<file path="config.mk">
export PLATFORM = ihp-sg13g2
export DESIGN_NAME = block_looper_flat
export DESIGN_NICKNAME = d
export VERILOG_FILES = /design/src/rtl/block_looper_if.sv /design/src/rtl/block_looper.sv /design/src/flat_wrapper.sv
export SDC_FILE = /design/constraint.sdc
export NUM_CORES = 1
export LEC_CHECK = 0
export BUFFER_PORTS_ARGS = -buffer_cell sg13g2_buf_2
export CORE_UTILIZATION = 41
export DETAILED_ROUTE_END_ITERATION = 6
export GPL_ROUTABILITY_DRIVEN = 1
export PLACE_DENSITY = 0.63
export SYNTH_ARGS = -nofsm -noshare
export SYNTH_HDL_FRONTEND = slang
export SYNTH_SLANG_ARGS = --single-unit
</file>
<file path="constraint.sdc">
create_clock -name i_clk -period 3.27 [get_ports i_clk]
set_clock_uncertainty 0.05 [all_clocks]
set_input_delay 0.327 -clock i_clk [delete_from_list [all_inputs] [get_ports i_clk]]
set_output_delay 0.327 -clock i_clk [all_outputs]
set_load 0.02 [all_outputs]
</file>
<file path="src/rtl/block_looper_if.sv">
// Handshake bundle for block_looper: grid config in, block offsets out,
// blkdone feedback and grid-complete handshake.
interface block_looper_if #(
   parameter int VDIM = 6,
   parameter int WBW  = 16
);
   logic                cfg_rdy;
   logic                cfg_ack;
   logic [VDIM*WBW-1:0] i_bgrid_step;
   logic [VDIM*WBW-1:0] i_bgrid_end;
   logic                bofs_rdy;
   logic                bofs_ack;
   logic [VDIM*WBW-1:0] o_bofs;
   logic                blkdone_dval;
   logic                done_rdy;
   logic                done_ack;

   modport master (
      output cfg_rdy, i_bgrid_step, i_bgrid_end, bofs_ack, blkdone_dval, done_ack,
      input  cfg_ack, bofs_rdy, o_bofs, done_rdy
   );

   modport slave (
      input  cfg_rdy, i_bgrid_step, i_bgrid_end, bofs_ack, blkdone_dval, done_ack,
      output cfg_ack, bofs_rdy, o_bofs, done_rdy
   );
endinterface

</file>
<file path="src/rtl/block_looper.sv">
// Walks the block grid as an odometer (innermost dim VDIM-1), issuing one
// offset per handshake, throttled by blocks in flight, then drains to done.
module block_looper #(
   parameter int VDIM         = 6,
   parameter int WBW          = 16,
   parameter int MAX_INFLIGHT = 4,
   parameter int IF_BW        = $clog2(MAX_INFLIGHT + 1)
) (
   input  logic           i_clk,
   input  logic           i_rst,
   block_looper_if.slave  bl
);
   typedef enum logic [1:0] {IDLE, RUN, DRAIN, DONE} state_t;

   state_t                  state, state_nxt;
   logic [VDIM-1:0][WBW-1:0] step_q, end_q, bofs_q, bofs_nxt;
   logic [VDIM-1:0][WBW-1:0] cfg_step, cfg_end;
   logic [IF_BW-1:0]        inflight, inflight_nxt;
   logic [WBW:0]            sum;
   logic                    carry, last, empty, inc, dec, room;
   logic                    cfg_ack, bofs_rdy, done_rdy;

   assign cfg_step = bl.i_bgrid_step;
   assign cfg_end  = bl.i_bgrid_end;

   // Any zero lane means the grid holds no blocks at all.
   always_comb begin
      empty = 1'b0;
      for (int i = 0; i < VDIM; i++)
         if (cfg_step[i] == '0 || cfg_end[i] == '0) empty = 1'b1;
   end

   // Odometer step; the extra sum bit keeps lanes near the top of the range
   // from wrapping before the end compare.
   always_comb begin
      bofs_nxt = bofs_q;
      carry    = 1'b1;
      sum      = '0;
      for (int i = VDIM - 1; i >= 0; i--) begin
         sum = {1'b0, bofs_q[i]} + {1'b0, step_q[i]};
         if (carry) begin
            if (sum >= {1'b0, end_q[i]}) begin
               bofs_nxt[i] = '0;
            end else begin
               bofs_nxt[i] = sum[WBW-1:0];
               carry       = 1'b0;
            end
         end
      end
      last = carry;
   end

   assign room = (inflight < IF_BW'(MAX_INFLIGHT));
   assign inc  = (state == RUN) && room && bl.bofs_ack;
   assign dec  = bl.blkdone_dval && (inflight != '0);

   always_comb begin
      inflight_nxt = inflight;
      case ({inc, dec})
         2'b10:   inflight_nxt = inflight + IF_BW'(1);
         2'b01:   inflight_nxt = inflight - IF_BW'(1);
         default: inflight_nxt = inflight;
      endcase
   end

   always_comb begin
      state_nxt = state;
      cfg_ack   = 1'b0;
      bofs_rdy  = 1'b0;
      done_rdy  = 1'b0;
      case (state)
         IDLE: begin
            cfg_ack = bl.cfg_rdy;
            if (bl.cfg_rdy) state_nxt = empty ? DONE : RUN;
         end
         RUN: begin
            bofs_rdy = room;
            if (inc && last) state_nxt = DRAIN;
         end
         DRAIN: begin
            if (inflight_nxt == '0) state_nxt = DONE;
         end
         DONE: begin
            done_rdy = 1'b1;
            if (bl.done_ack) state_nxt = IDLE;
         end
         default: state_nxt = IDLE;
      endcase
   end

   always_ff @(posedge i_clk) begin
      if (i_rst) state <= IDLE;
      else       state <= state_nxt;
   end

   always_ff @(posedge i_clk) begin
      if (i_rst) begin
         step_q   <= '0;
         end_q    <= '0;
         bofs_q   <= '0;
         inflight <= '0;
      end else begin
         if (cfg_ack) begin
            step_q <= cfg_step;
            end_q  <= cfg_end;
            bofs_q <= '0;
         end else if (inc) begin
            bofs_q <= bofs_nxt;
         end
         inflight <= inflight_nxt;
      end
   end

   assign bl.cfg_ack  = cfg_ack;
   assign bl.bofs_rdy = bofs_rdy;
   assign bl.done_rdy = done_rdy;
   assign bl.o_bofs   = bofs_q;
endmodule
</file>
<file path="src/flat_wrapper.sv">
// flat-port wrapper written by rule: the top's interface ports become plain ports
module block_looper_flat 
#(
   parameter int VDIM         = 6,
   parameter int WBW          = 16,
   parameter int MAX_INFLIGHT = 4,
   parameter int IF_BW        = $clog2(MAX_INFLIGHT + 1)
)
  (i_clk, i_rst, bl_cfg_rdy, bl_i_bgrid_step, bl_i_bgrid_end, bl_bofs_ack, bl_blkdone_dval, bl_done_ack, bl_cfg_ack, bl_bofs_rdy, bl_o_bofs, bl_done_rdy);
  block_looper_if #(.VDIM(VDIM), .WBW(WBW)) bl_i ();
  input  logic i_clk;
  input  logic i_rst;
  input wire logic [$bits(bl_i.cfg_rdy)-1:0] bl_cfg_rdy;
  input wire logic [$bits(bl_i.i_bgrid_step)-1:0] bl_i_bgrid_step;
  input wire logic [$bits(bl_i.i_bgrid_end)-1:0] bl_i_bgrid_end;
  input wire logic [$bits(bl_i.bofs_ack)-1:0] bl_bofs_ack;
  input wire logic [$bits(bl_i.blkdone_dval)-1:0] bl_blkdone_dval;
  input wire logic [$bits(bl_i.done_ack)-1:0] bl_done_ack;
  output wire logic [$bits(bl_i.cfg_ack)-1:0] bl_cfg_ack;
  output wire logic [$bits(bl_i.bofs_rdy)-1:0] bl_bofs_rdy;
  output wire logic [$bits(bl_i.o_bofs)-1:0] bl_o_bofs;
  output wire logic [$bits(bl_i.done_rdy)-1:0] bl_done_rdy;
  assign bl_i.cfg_rdy = bl_cfg_rdy;
  assign bl_i.i_bgrid_step = bl_i_bgrid_step;
  assign bl_i.i_bgrid_end = bl_i_bgrid_end;
  assign bl_i.bofs_ack = bl_bofs_ack;
  assign bl_i.blkdone_dval = bl_blkdone_dval;
  assign bl_i.done_ack = bl_done_ack;
  assign bl_cfg_ack = bl_i.cfg_ack;
  assign bl_bofs_rdy = bl_i.bofs_rdy;
  assign bl_o_bofs = bl_i.o_bofs;
  assign bl_done_rdy = bl_i.done_rdy;
  block_looper #(.VDIM(VDIM), .WBW(WBW), .MAX_INFLIGHT(MAX_INFLIGHT), .IF_BW(IF_BW)) u_core (.i_clk(i_clk), .i_rst(i_rst), .bl(bl_i));
endmodule
</file>
==> run_results.csv, run 1 <==
group,metric,value,unit
clock_network,max-clock-path-buffers,3,
placement,place.port_buffers,296,
worst_setup_path,criticalPathCategory,"reg2reg",
worst_setup_path,worstPathArrival,3.12,ns
yosys,yosys.cell_types.count,37,
timing,hold-worst-slack,0.172,ns
yosys,synth_cells,3495,
layout,regArea,14400,µm²
clock_network,cts-buffers-inserted,46,
die,dieWidth,363,µm
global_route,gr-total-overflow,0,
worst_setup_path,worst_setup_path_endpoint,"u_core.bl.o_bofs[14]$_SDFFE_PP0P_",
drt,detail_route.first_pass.iterations,5,
worst_setup_path,worst-path-max-fanout,8,
global_route,grt_pass1_vias,24100,
global_route,globalRoute.busiestLayer,"Metal2",
die,start_util,41.4,%
worst_setup_path,endpoint_kind,"flip-flop",
power,worst_ir_drop_vdd,0.00614,V
global_route,number_of_antenna_violations_at_the_first_check_in_global_routing,0,
power,p_switching,2.53,mW
yosys,yosysTopAreaCell,"sg13g2_dfrbpq_1",
layout,fillers,6715,
drt,avgRoutedWirePerCell,26.9,µm
worst_setup_path,cpMaxStageDelayCell,"sg13g2_or4_1",
global_route,grt_start_max_net_pins,9,
timing,rsz_0062_raised_after_global_routing,"yes",
timing,max_slew.worst_pin.slew,0.656,ns
placement,place_hpwl,88300,µm
flow_run,drv_cap,0,
clock_network,clock_latency,0.28,ns
timing,period_share,92.5,%
die,die-area,132000,µm²
placement,dpl.cell_count,3923,
timing,achievable-frequency,0.331,GHz
timing,fanout_violations,0,
layout,antennaDiodeCount,0,
global_route,global_route.usage.metal4,0.253,%
timing,slew_viol_final,0,
power,p_per_area,212,nW/µm²
layout,num-nets-final,4209,
power,internal_power,8.08,mW
global_route,grtUsagemetal3,17.2,%
power,p_clk_share,31.9,%
power,power.share.switching,23.8,%
timing,layout_min_cycle_time,3.02,ns
global_route,grt_first_pass_wirelength,162000,µm
worst_setup_path,cp_data_required_time,3.37,ns
worst_setup_path,number_of_cell_instances_on_the_worst_register_to_register_path,17,
status,status,"complete, no violations",
placement,gp_congestion,0.534,
worst_setup_path,path_delay_family,"simple AND/OR/NAND/NOR gates",
layout,final_layout_size_suffix_gt1_share,10.1,%
worst_setup_path,critical_path_depth,17,
layout,multi_input_comb_area,25300,µm²
global_route,global_route_metal2_utilization,24.6,%
power,comb_power_share,17.8,%
worst_setup_path,max_stage_delay,0.26,ns
layout,final_instance_area,50000,µm²
drt,via_count,24400,
die,io_pins,297,
timing,max-slew-margin-rel,73.8,%
clock_network,clk_pin_slew,0.03,ns
yosys,syn_area_per_cell,12.6,µm²
clock_network,tritoncts_clock_tree,"done",
placement,dpl-instance-area,47400,µm²
yosys,yosysWarnings,1,
power,seq_power_share,50.3,%
yosys,yosysTopAreaCellShare,32.6,%
die,die-height,363,µm
drt,drc,0,
drt,drt.antenna.violating_nets,0,
yosys,post_synth_main_area_contributors,"sg13g2_dfrbpq_1 33%, sg13g2_nand2_1 9.6%, sg13g2_a21oi_1 7.7%, sg13g2_buf_1 5.3%, sg13g2_o21ai_1 4.2%",
timing,timing.setup.tns,0,ns
power,power.leakage,3690,nW
layout,final_common_cell,"sg13g2_nand2_1",
worst_setup_path,critPathBufInv,3,
timing,setup_viol_count_final,0,
global_route,grt_use_total,10.3,%
yosys,mapped_area,44000,µm²
die,tap-cell-count,0,
clock_network,cts_htree_levels,3,
layout,layoutNonFillerInstCount,4013,
yosys,synth_seq_area_share,32.6,%
worst_setup_path,path_cells,"nor2_2 > nor4_2 > buf_1 > nor3_1 > o21ai_1 > and3_1 > mux2_1 > nor4_1 > nor4_1 > a221oi_1 > a21oi_2 > a21o_2 > or4_1 > buf_8 > buf_2 > or3_1 > a21oi_1",
worst_setup_path,critical_path.startpoint_type,"flip-flop",
worst_setup_path,worstReg2RegEnd,"u_core.bl.o_bofs[14]$_SDFFE_PP0P_",
clock_network,tritoncts_num_sinks,293,
layout,mostFrequentLayoutCells,"583 x sg13g2_nand2_1, 371 x sg13g2_a21oi_1, 310 x sg13g2_buf_2, 300 x sg13g2_buf_1, 293 x sg13g2_tiehi",
yosys,ys_ff_latch,293,
timing,post_layout_worst_setup_margin,0.247,ns
clock_network,hold_buffers,0,
worst_setup_path,critical_path.most_common_cell,"sg13g2_nor4_1",
timing,final_hold_viol_count,0,
clock_network,cts_root_buf,"sg13g2_buf_16",
worst_hold_path,hold_class,"in2reg",
drt,finalWirelength,108000,µm
power,totalPowerFinal,10.6,mW
placement,dp_slack,-0.0354,ns
worst_setup_path,reg_to_reg_startpoint,"u_core.bl.o_bofs[65]$_SDFFE_PP0P_",
worst_setup_path,setup.worst_path.start,"u_core.bl.o_bofs[65]$_SDFFE_PP0P_",
die,placement_rows,86,
layout,syn_to_final_growth,13.6,%
worst_setup_path,setup_slack_on_the_worst_flop_to_flop_path,0.25,ns
layout,final_core_utilization,47.0,%
die,core,106000,µm²
drt,drtIter0Drc,1221,
drt,avgViaCountPerCell,6.08,
[timing repair]
item                                    in CTS  in global routing
pin swaps                                    1                 28
setup buffers                                2                 38
gates resized for setup                      0                 17
endpoints found under the setup margin      10                 72
[routing by layer]
| layer | wire length (µm) | vias to the layer above |
|---|---|---|
| Metal5 | 19 | - |
| Metal4 | 3160 | 4 |
| Metal3 | 49100 | 456 |
| Metal2 | 55400 | 11100 |
| Metal1 | - | 12800 |
[worst reg2reg max path: cells and delay by family (launching register included)]
kind            cells  stage delay (ns)
compound gates      5             0.77
flops               1             0.24
simple gates        8             1.29
buf+inv             3             0.36
mux                 1             0.19
[worst min-delay path by stage]
stage / startpoint / endpoint / cells after the start
2_1_floorplan: u_core.end_q[1]$_SDFFE_PP0P_ / u_core.end_q[1]$_SDFFE_PP0P_ / 2
3_3_place_gp: u_core.end_q[34]$_SDFFE_PP0P_ / u_core.end_q[34]$_SDFFE_PP0P_ / 2
3_5_place_dp: u_core.end_q[1]$_SDFFE_PP0P_ / u_core.end_q[1]$_SDFFE_PP0P_ / 2
4_1_cts: bl_i_bgrid_step[74] / u_core.step_q[74]$_SDFFE_PP0P_ / 3
5_1_grt: bl_i_bgrid_step[92] / u_core.step_q[92]$_SDFFE_PP0P_ / 3
6_report: bl_i_bgrid_step[74] / u_core.step_q[74]$_SDFFE_PP0P_ / 3
[state kept, by name, indices dropped and copies added (netlist names)]
register and count:
u_core.state 2, u_core.end_q 96, u_core.step_q 96, u_core.inflight 3, u_core.bl.o_bofs 96
[cells by family (layout without fill, tap and decap cells)]
kind of cell / after synthesis / after routing / synth area share, %
AO/OA/AOI/OAI: 802 / 802 / 18.3
XOR/XNOR: 170 / 170 / 5.61
buffers and inverters: 585 / 811 / 10.2
flip-flops: 293 / 293 / 32.6
multiplexers: 33 / 33 / 1.41
other: 1 / 293 / 0.0165
AND/OR/NAND/NOR: 1611 / 1611 / 31.9
[power by group through the flow]
stage	combinational [mW]	clock [mW]	sequential, mW
global placement	1.82	0	5.38
global route	2.11	3.57	5.37
floorplan	1.43	0	5.23
detailed placement	1.83	0	5.38
CTS	1.84	3.43	5.34
finish	1.88	3.39	5.34
[cells in the mapped netlist (all sizes together)]
cell type / number
nand3b: 44
nor3: 108
tiehi: 1
nand2b: 64
nand3: 104
nand4: 69
and2: 70
inv: 137
xnor2: 118
or2: 62
a21oi: 376
mux2: 32
mux4: 1
or3: 28
o21ai: 202
dfrbpq: 293
buf: 446
nor4: 104
a21o: 68
xor2: 52
a221oi: 70
dlygate4sd2: 1
or4: 16
and3: 31
nor2b: 65
dlygate4sd1: 1
and4: 14
a22oi: 86
nand2: 584
nor2: 248
[layout make-up]
class	instances	share of cell area, %
clock buffer	50	4.49
tie	293	4.25
sequential	293	28.7
multi-input combinational	2616	50.6
timing repair buffer	624	10.5
inverter	137	1.49
Note: power is estimated with default switching activity, not from simulation.
==> run 2, diff against run 1 <==
- ABC_AREA: not set -> 1
- PLACE_DENSITY: 0.63 -> 0.65
==> run_results.csv, run 2 <==
group,metric,value,unit
timing,setup_viol_count_final,0,
yosys,synth_ff_type,"sg13g2_dfrbpq_1",
yosys,syn_area_per_cell,13.1,µm²
worst_setup_path,critPathBufInv,5,
drt,detailroute.wirelength.metal3,33500,µm
global_route,grt_start_max_net_pins,9,
die,tap-cell-count,0,
worst_setup_path,critical_path.most_common_cell,"sg13g2_nand3_1",
yosys,synth_seq_area_share,43.9,%
clock_network,cts_htree_levels,3,
timing,max-slew-margin-rel,79.1,%
yosys,yosysTopAreaCellShare,43.9,%
worst_hold_path,hold_class,"in2reg",
layout,mostFrequentLayoutCells,"502 x sg13g2_nand2_1, 347 x sg13g2_inv_1, 307 x sg13g2_buf_2, 293 x sg13g2_tiehi, 287 x sg13g2_dfrbpq_1",
drt,drc,0,
timing,achievable-frequency,0.331,GHz
yosys,yosysWarnings,1,
timing,period_share,92.5,%
die,die-area,101000,µm²
clock_network,hold_buffers,0,
layout,num-nets-final,3367,
drt,finalWirelength,75300,µm
worst_setup_path,criticalPathCategory,"reg2reg",
power,power.leakage,2600,nW
status,status,"complete, no violations",
global_route,grt_first_pass_wirelength,114000,µm
drt,routedLengthmetal2,39600,µm
yosys,yosysTopAreaCell,"sg13g2_dfrbpq_1",
yosys,post_synth_main_area_contributors,"sg13g2_dfrbpq_1 44%, sg13g2_nand2_1 11%, sg13g2_a21oi_1 7.5%, sg13g2_o21ai_1 7.1%, sg13g2_inv_1 5.8%",
drt,via_count,17200,
yosys,synth_cells,2489,
timing,layout_min_cycle_time,3.02,ns
drt,drtIter0Drc,869,
timing,post_layout_worst_setup_margin,0.246,ns
global_route,grt_use_total,9.49,%
flow_run,drv_cap,0,
clock_network,clock_latency,0.27,ns
yosys,mapped_area,32700,µm²
power,worst_ir_drop_vdd,0.0213,V
worst_setup_path,endpoint_kind,"flip-flop",
layout,final_layout_size_suffix_gt1_share,14.1,%
timing,max_slew.worst_pin.slew,0.525,ns
timing,final_hold_viol_count,0,
power,totalPowerFinal,12.5,mW
placement,dp_slack,-0.0477,ns
layout,final_instance_area,40000,µm²
clock_network,clk_pin_slew,0.03,ns
timing,hold-worst-slack,0.175,ns
placement,place.port_buffers,296,
drt,routed-wl-metal4,2250,µm
drt,drt.antenna.violating_nets,0,
die,die-height,317,µm
global_route,grt_pass1_vias,17000,
layout,antennaDiodeCount,0,
timing,slew_viol_final,0,
worst_setup_path,worstPathArrival,3.12,ns
placement,gp_congestion,0.557,
die,io_pins,297,
worst_setup_path,max_stage_delay,0.23,ns
drt,detail_route.first_pass.iterations,5,
worst_setup_path,cpMaxStageDelayCell,"sg13g2_dfrbpq_1",
placement,dpl-instance-area,37300,µm²
worst_setup_path,worst-path-max-fanout,8,
global_route,number_of_antenna_violations_at_the_first_check_in_global_routing,0,
yosys,post_synth_most_frequent_cells,"508 x sg13g2_nand2_1, 347 x sg13g2_inv_1, 293 x sg13g2_dfrbpq_1, 272 x sg13g2_a21oi_1, 257 x sg13g2_o21ai_1",
yosys,yosys.cell_types.count,33,
clock_network,max-clock-path-buffers,3,
yosys,post-synth-top-count-cell,"sg13g2_nand2_1",
global_route,gr-total-overflow,0,
clock_network,cts-buffers-inserted,46,
drt,avgViaCountPerCell,5.42,
clock_network,tritoncts_clock_tree,"done",
clock_network,cts_root_buf,"sg13g2_buf_16",
power,p_per_area,312,nW/µm²
die,dieWidth,317,µm
timing,fanout_violations,0,
layout,final_common_cell,"sg13g2_nand2_1",
placement,place_hpwl,62200,µm
die,core,78800,µm²
yosys,ys_ff_latch,293,
die,start_util,41.5,%
layout,syn_to_final_growth,22.2,%
worst_setup_path,cp_data_required_time,3.36,ns
worst_setup_path,path_delay_family,"simple AND/OR/NAND/NOR gates",
clock_network,tritoncts_num_sinks,293,
worst_setup_path,critical_path.startpoint_type,"flip-flop",
die,placement_rows,74,
drt,avgRoutedWirePerCell,23.8,µm
-- run 2: cell families after synthesis --
group                     synth area share, %
AOI/OAI and AO/OA                        15.3
xor gates and xnor gates                 3.91
buffers and inverters                    9.57
DFF                                      43.9
other                                  0.0222
and+or+nand+nor                          27.3
-- run 2: final timing paths --
kind | slack [ns] | from | cells past startpoint | end
max | 0.25 | u_core.bl.o_bofs[65]$_SDFFE_PP0P_ | 32 | u_core.bl.o_bofs[6]$_SDFFE_PP0P_
min | 0.18 | bl_i_bgrid_step[25] | 3 | u_core.step_q[25]$_SDFFE_PP0P_
max reg2reg | 0.25 | u_core.bl.o_bofs[65]$_SDFFE_PP0P_ | 32 | u_core.bl.o_bofs[6]$_SDFFE_PP0P_
min reg2reg | 0.25 | u_core.end_q[0]$_SDFFE_PP0P_ | 2 | u_core.end_q[0]$_SDFFE_PP0P_
-- run 2: layer usage --
layer / share of wire (%) / GRT usage, % / vias to the layer above
Metal1: - / - / 9255
Metal2: 53 / 23.2 / 7592
Metal3: 44 / 15.3 / 341
Metal4: 3.0 / 0.283 / 0
Metal5: 0 / 0 / -
-- run 2: repair_timing --
item,4_1_cts,5_1_grt
resized for setup,1,22
pin swaps,1,17
cloned,0,0
setup buffers,2,30
endpoints found under the setup margin,20,75
-- run 2: cell type report --
type | instances | area (µm²)
Inverter | 352 | 1940
Sequential cell | 293 | 14400
Multi-Input combinational cell | 1722 | 15300
Clock buffer | 50 | 2250
Timing Repair Buffer | 461 | 4020
Fill cell | 4777 | 38900
Tie cell | 293 | 2130
-- run 2: through the flow --
step | TNS (ns) | util (%) | instances
after floorplan | 0 | - | 2781
after global placement | 0 | 47.4 | 3089
after detailed placement | -0.557 | 47.4 | 3089
after CTS | 0 | 50.3 | 3141
after global routing | -0.341 | 50.7 | 3171
final | 0 | 50.7 | 3171
-- run 2: power breakdown --
group / total (mW) / switching, mW / internal, mW
clock network: 3.33 / 1.13 / 2.20
logic: 3.01 / 1.84 / 1.17
registers: 6.11 / 0.354 / 5.76
-- run 2: worst min-delay path, stage by stage --
cell	delay [ns]
sg13g2_buf_2	0.06
sg13g2_inv_1	0.03
sg13g2_a21oi_1	0.05
==> run 3, diff against run 2 <==
- CORE_UTILIZATION: 41 -> 58
- CTS_CLUSTER_DIAMETER: not set -> 150
- PLACE_DENSITY: 0.65 -> 0.86
==> run_results.csv, run 3 (synthesis gave the netlist of run 2 again) <==
group,metric,value,unit
status,status,"complete, no violations",
worst_hold_path,hold_class,"in2reg",
worst_hold_path,hold_path_startpoint,"bl_i_bgrid_end[93]",
drt,via_count,18200,
global_route,grt_use_total,12.7,%
drt,drt.antenna.violating_nets,0,
clock_network,cts_htree_levels,3,
worst_setup_path,cpMaxStageDelayCell,"sg13g2_dfrbpq_2",
die,tap-cell-count,0,
layout,final_common_cell,"sg13g2_nand2_1",
clock_network,tritoncts_num_sinks,293,
worst_setup_path,worstReg2RegEnd,"u_core.bl.o_bofs[10]$_SDFFE_PP0P_",
clock_network,clock_latency,0.31,ns
timing,setup_viol_count_final,0,
drt,detail_route.first_pass.iterations,5,
die,die-area,74200,µm²
worst_setup_path,number_of_cell_instances_on_the_worst_register_to_register_path,30,
layout,fillers,2671,
global_route,number_of_antenna_violations_at_the_first_check_in_global_routing,0,
timing,slew_viol_final,0,
die,io_pins,297,
worst_setup_path,setup_slack_on_the_worst_flop_to_flop_path,0.19,ns
timing,period_share,94.1,%
timing,max_slew.worst_pin.slew,0.550,ns
worst_setup_path,criticalPathCategory,"reg2reg",
placement,place_hpwl,60700,µm
layout,final_instance_area,39800,µm²
global_route,gr-total-overflow,0,
drt,drtIter0Drc,1335,
layout,multi_input_comb_area,15300,µm²
layout,regArea,14400,µm²
power,power.leakage,1210,nW
flow_run,drv_cap,0,
die,placement_rows,62,
timing,hold-worst-slack,0.136,ns
clock_network,cts_root_buf,"sg13g2_buf_8",
worst_setup_path,critical_path.startpoint_type,"flip-flop",
worst_hold_path,hold_depth,3,
timing,max-slew-margin-rel,78.1,%
layout,syn_to_final_growth,21.7,%
placement,dpl-instance-area,37300,µm²
drt,avgViaCountPerCell,5.73,
placement,place.port_buffers,296,
power,p_per_area,307,nW/µm²
worst_setup_path,worstPathArrival,3.20,ns
layout,antennaDiodeCount,0,
die,die-height,272,µm
drt,routed-wl-metal4,4980,µm
drt,finalWirelength,75300,µm
layout,mostFrequentLayoutCells,"496 x sg13g2_nand2_1, 346 x sg13g2_inv_1, 306 x sg13g2_buf_2, 293 x sg13g2_tiehi, 282 x sg13g2_dfrbpq_1",
worst_setup_path,max_stage_delay,0.21,ns
global_route,grt_pass1_vias,17300,
die,start_util,58.8,%
die,dieWidth,272,µm
power,worst_ir_drop_vdd,0.00949,V
die,core,55600,µm²
clock_network,clk_pin_slew,0.03,ns
timing,achievable-frequency,0.325,GHz
timing,layout_min_cycle_time,3.08,ns
layout,num-nets-final,3378,
layout,final_layout_size_suffix_gt1_share,14.3,%
global_route,grt_start_max_net_pins,9,
worst_setup_path,worst-path-max-fanout,8,
drt,avgRoutedWirePerCell,23.7,µm
drt,drc,0,
worst_setup_path,reg_to_reg_startpoint,"u_core.bl.o_bofs[48]$_SDFFE_PP0P_",
global_route,grt_first_pass_wirelength,113000,µm
worst_setup_path,cp_data_required_time,3.40,ns
clock_network,tritoncts_clock_tree,"done",
timing,fanout_violations,0,
timing,final_hold_viol_count,0,
clock_network,hold_buffers,0,
placement,gp_congestion,0.553,
worst_hold_path,hold_path_end,"u_core.end_q[93]$_SDFFE_PP0P_",
clock_network,cts-buffers-inserted,46,
drt,routedLengthmetal2,39300,µm
drt,detailroute.wirelength.metal3,31000,µm
clock_network,max-clock-path-buffers,3,
worst_setup_path,critical_path.most_common_cell,"sg13g2_nand3_1",
worst_setup_path,endpoint_kind,"flip-flop",
-- run 3: cell types whose count changed in the layout (fill, tap and decap cells not counted), moves of 5 or more --
| cell | change |
|---|---|
| sg13g2_buf_1 | +18 |
| sg13g2_buf_16 | -9 |
| sg13g2_nand2_1 | -6 |
| sg13g2_nand2_2 | +6 |
| sg13g2_buf_8 | +5 |
| sg13g2_dfrbpq_1 | -5 |
| sg13g2_dfrbpq_2 | +5 |
-- run 3: through the flow --
step | power [mW] | setup WS, ns | instances | utilization, % | TNS, ns
detailed placement | 9.01 | 0.0586 | 3092 | 67.1 | 0
CTS | 12.1 | 0.0498 | 3142 | 70.8 | 0
global route | 12.8 | -0.0475 | 3182 | 71.6 | -0.267
finish | 12.2 | 0.193 | 3182 | 71.6 | 0
global placement | 8.87 | 0.223 | 3092 | 67.1 | 0
floorplan | 8.27 | 0.479 | 2781 | - | 0
-- run 3: final cells by class --
| class | instances | area share, % |
|---|---|---|
| Multi-Input combinational cell | 1722 | 38.4 |
| Sequential cell | 293 | 36.1 |
| Timing Repair Buffer | 472 | 10.1 |
| Tie cell | 293 | 5.34 |
| Clock buffer | 50 | 5.15 |
| Inverter | 352 | 4.89 |
-- run 3: critical path: cells and delay by family (launching register included) --
| kind | cells | cell delay, ns |
|---|---|---|
| AO/OA/AOI/OAI | 2 | 0.18 |
| AND/OR/NAND/NOR | 23 | 2.04 |
| XOR/XNOR | 1 | 0.13 |
| flip-flops | 1 | 0.21 |
| buffers and inverters | 4 | 0.34 |
-- run 3: how the worst max path moves through the flow --
stage	cells after the start	endpoint	from
CTS	27	u_core.bl.o_bofs[37]$_SDFFE_PP0P_	u_core.bl.o_bofs[64]$_SDFFE_PP0P_
global route	28	u_core.bl.o_bofs[6]$_SDFFE_PP0P_	u_core.bl.o_bofs[0]$_SDFFE_PP0P_
floorplan	34	u_core.bl.o_bofs[11]$_SDFFE_PP0P_	u_core.bl.o_bofs[80]$_SDFFE_PP0P_
detailed placement	27	u_core.bl.o_bofs[37]$_SDFFE_PP0P_	u_core.bl.o_bofs[64]$_SDFFE_PP0P_
finish	30	u_core.bl.o_bofs[10]$_SDFFE_PP0P_	u_core.bl.o_bofs[48]$_SDFFE_PP0P_
global placement	28	u_core.bl.o_bofs[37]$_SDFFE_PP0P_	u_core.bl.o_bofs[64]$_SDFFE_PP0P_
-- run 3: repair_timing --
item	4_1_cts	5_1_grt
endpoints found under the setup margin	0	64
resized for setup	0	39
setup buffers	0	40
-- run 3: metal layers --
layer	up-vias	GRT usage (%)	share of wire, %
Metal1	9296	-	-
Metal4	9	0.882	6.6
Metal5	-	0	0.077
Metal3	663	19.0	41
Metal2	8255	32.0	52
-- run 3: report_power, final --
part	switching [mW]	internal, mW	total [mW]
Sequential	0.363	5.76	6.12
Combinational	1.89	1.14	3.04
Clock	1.08	1.99	3.07
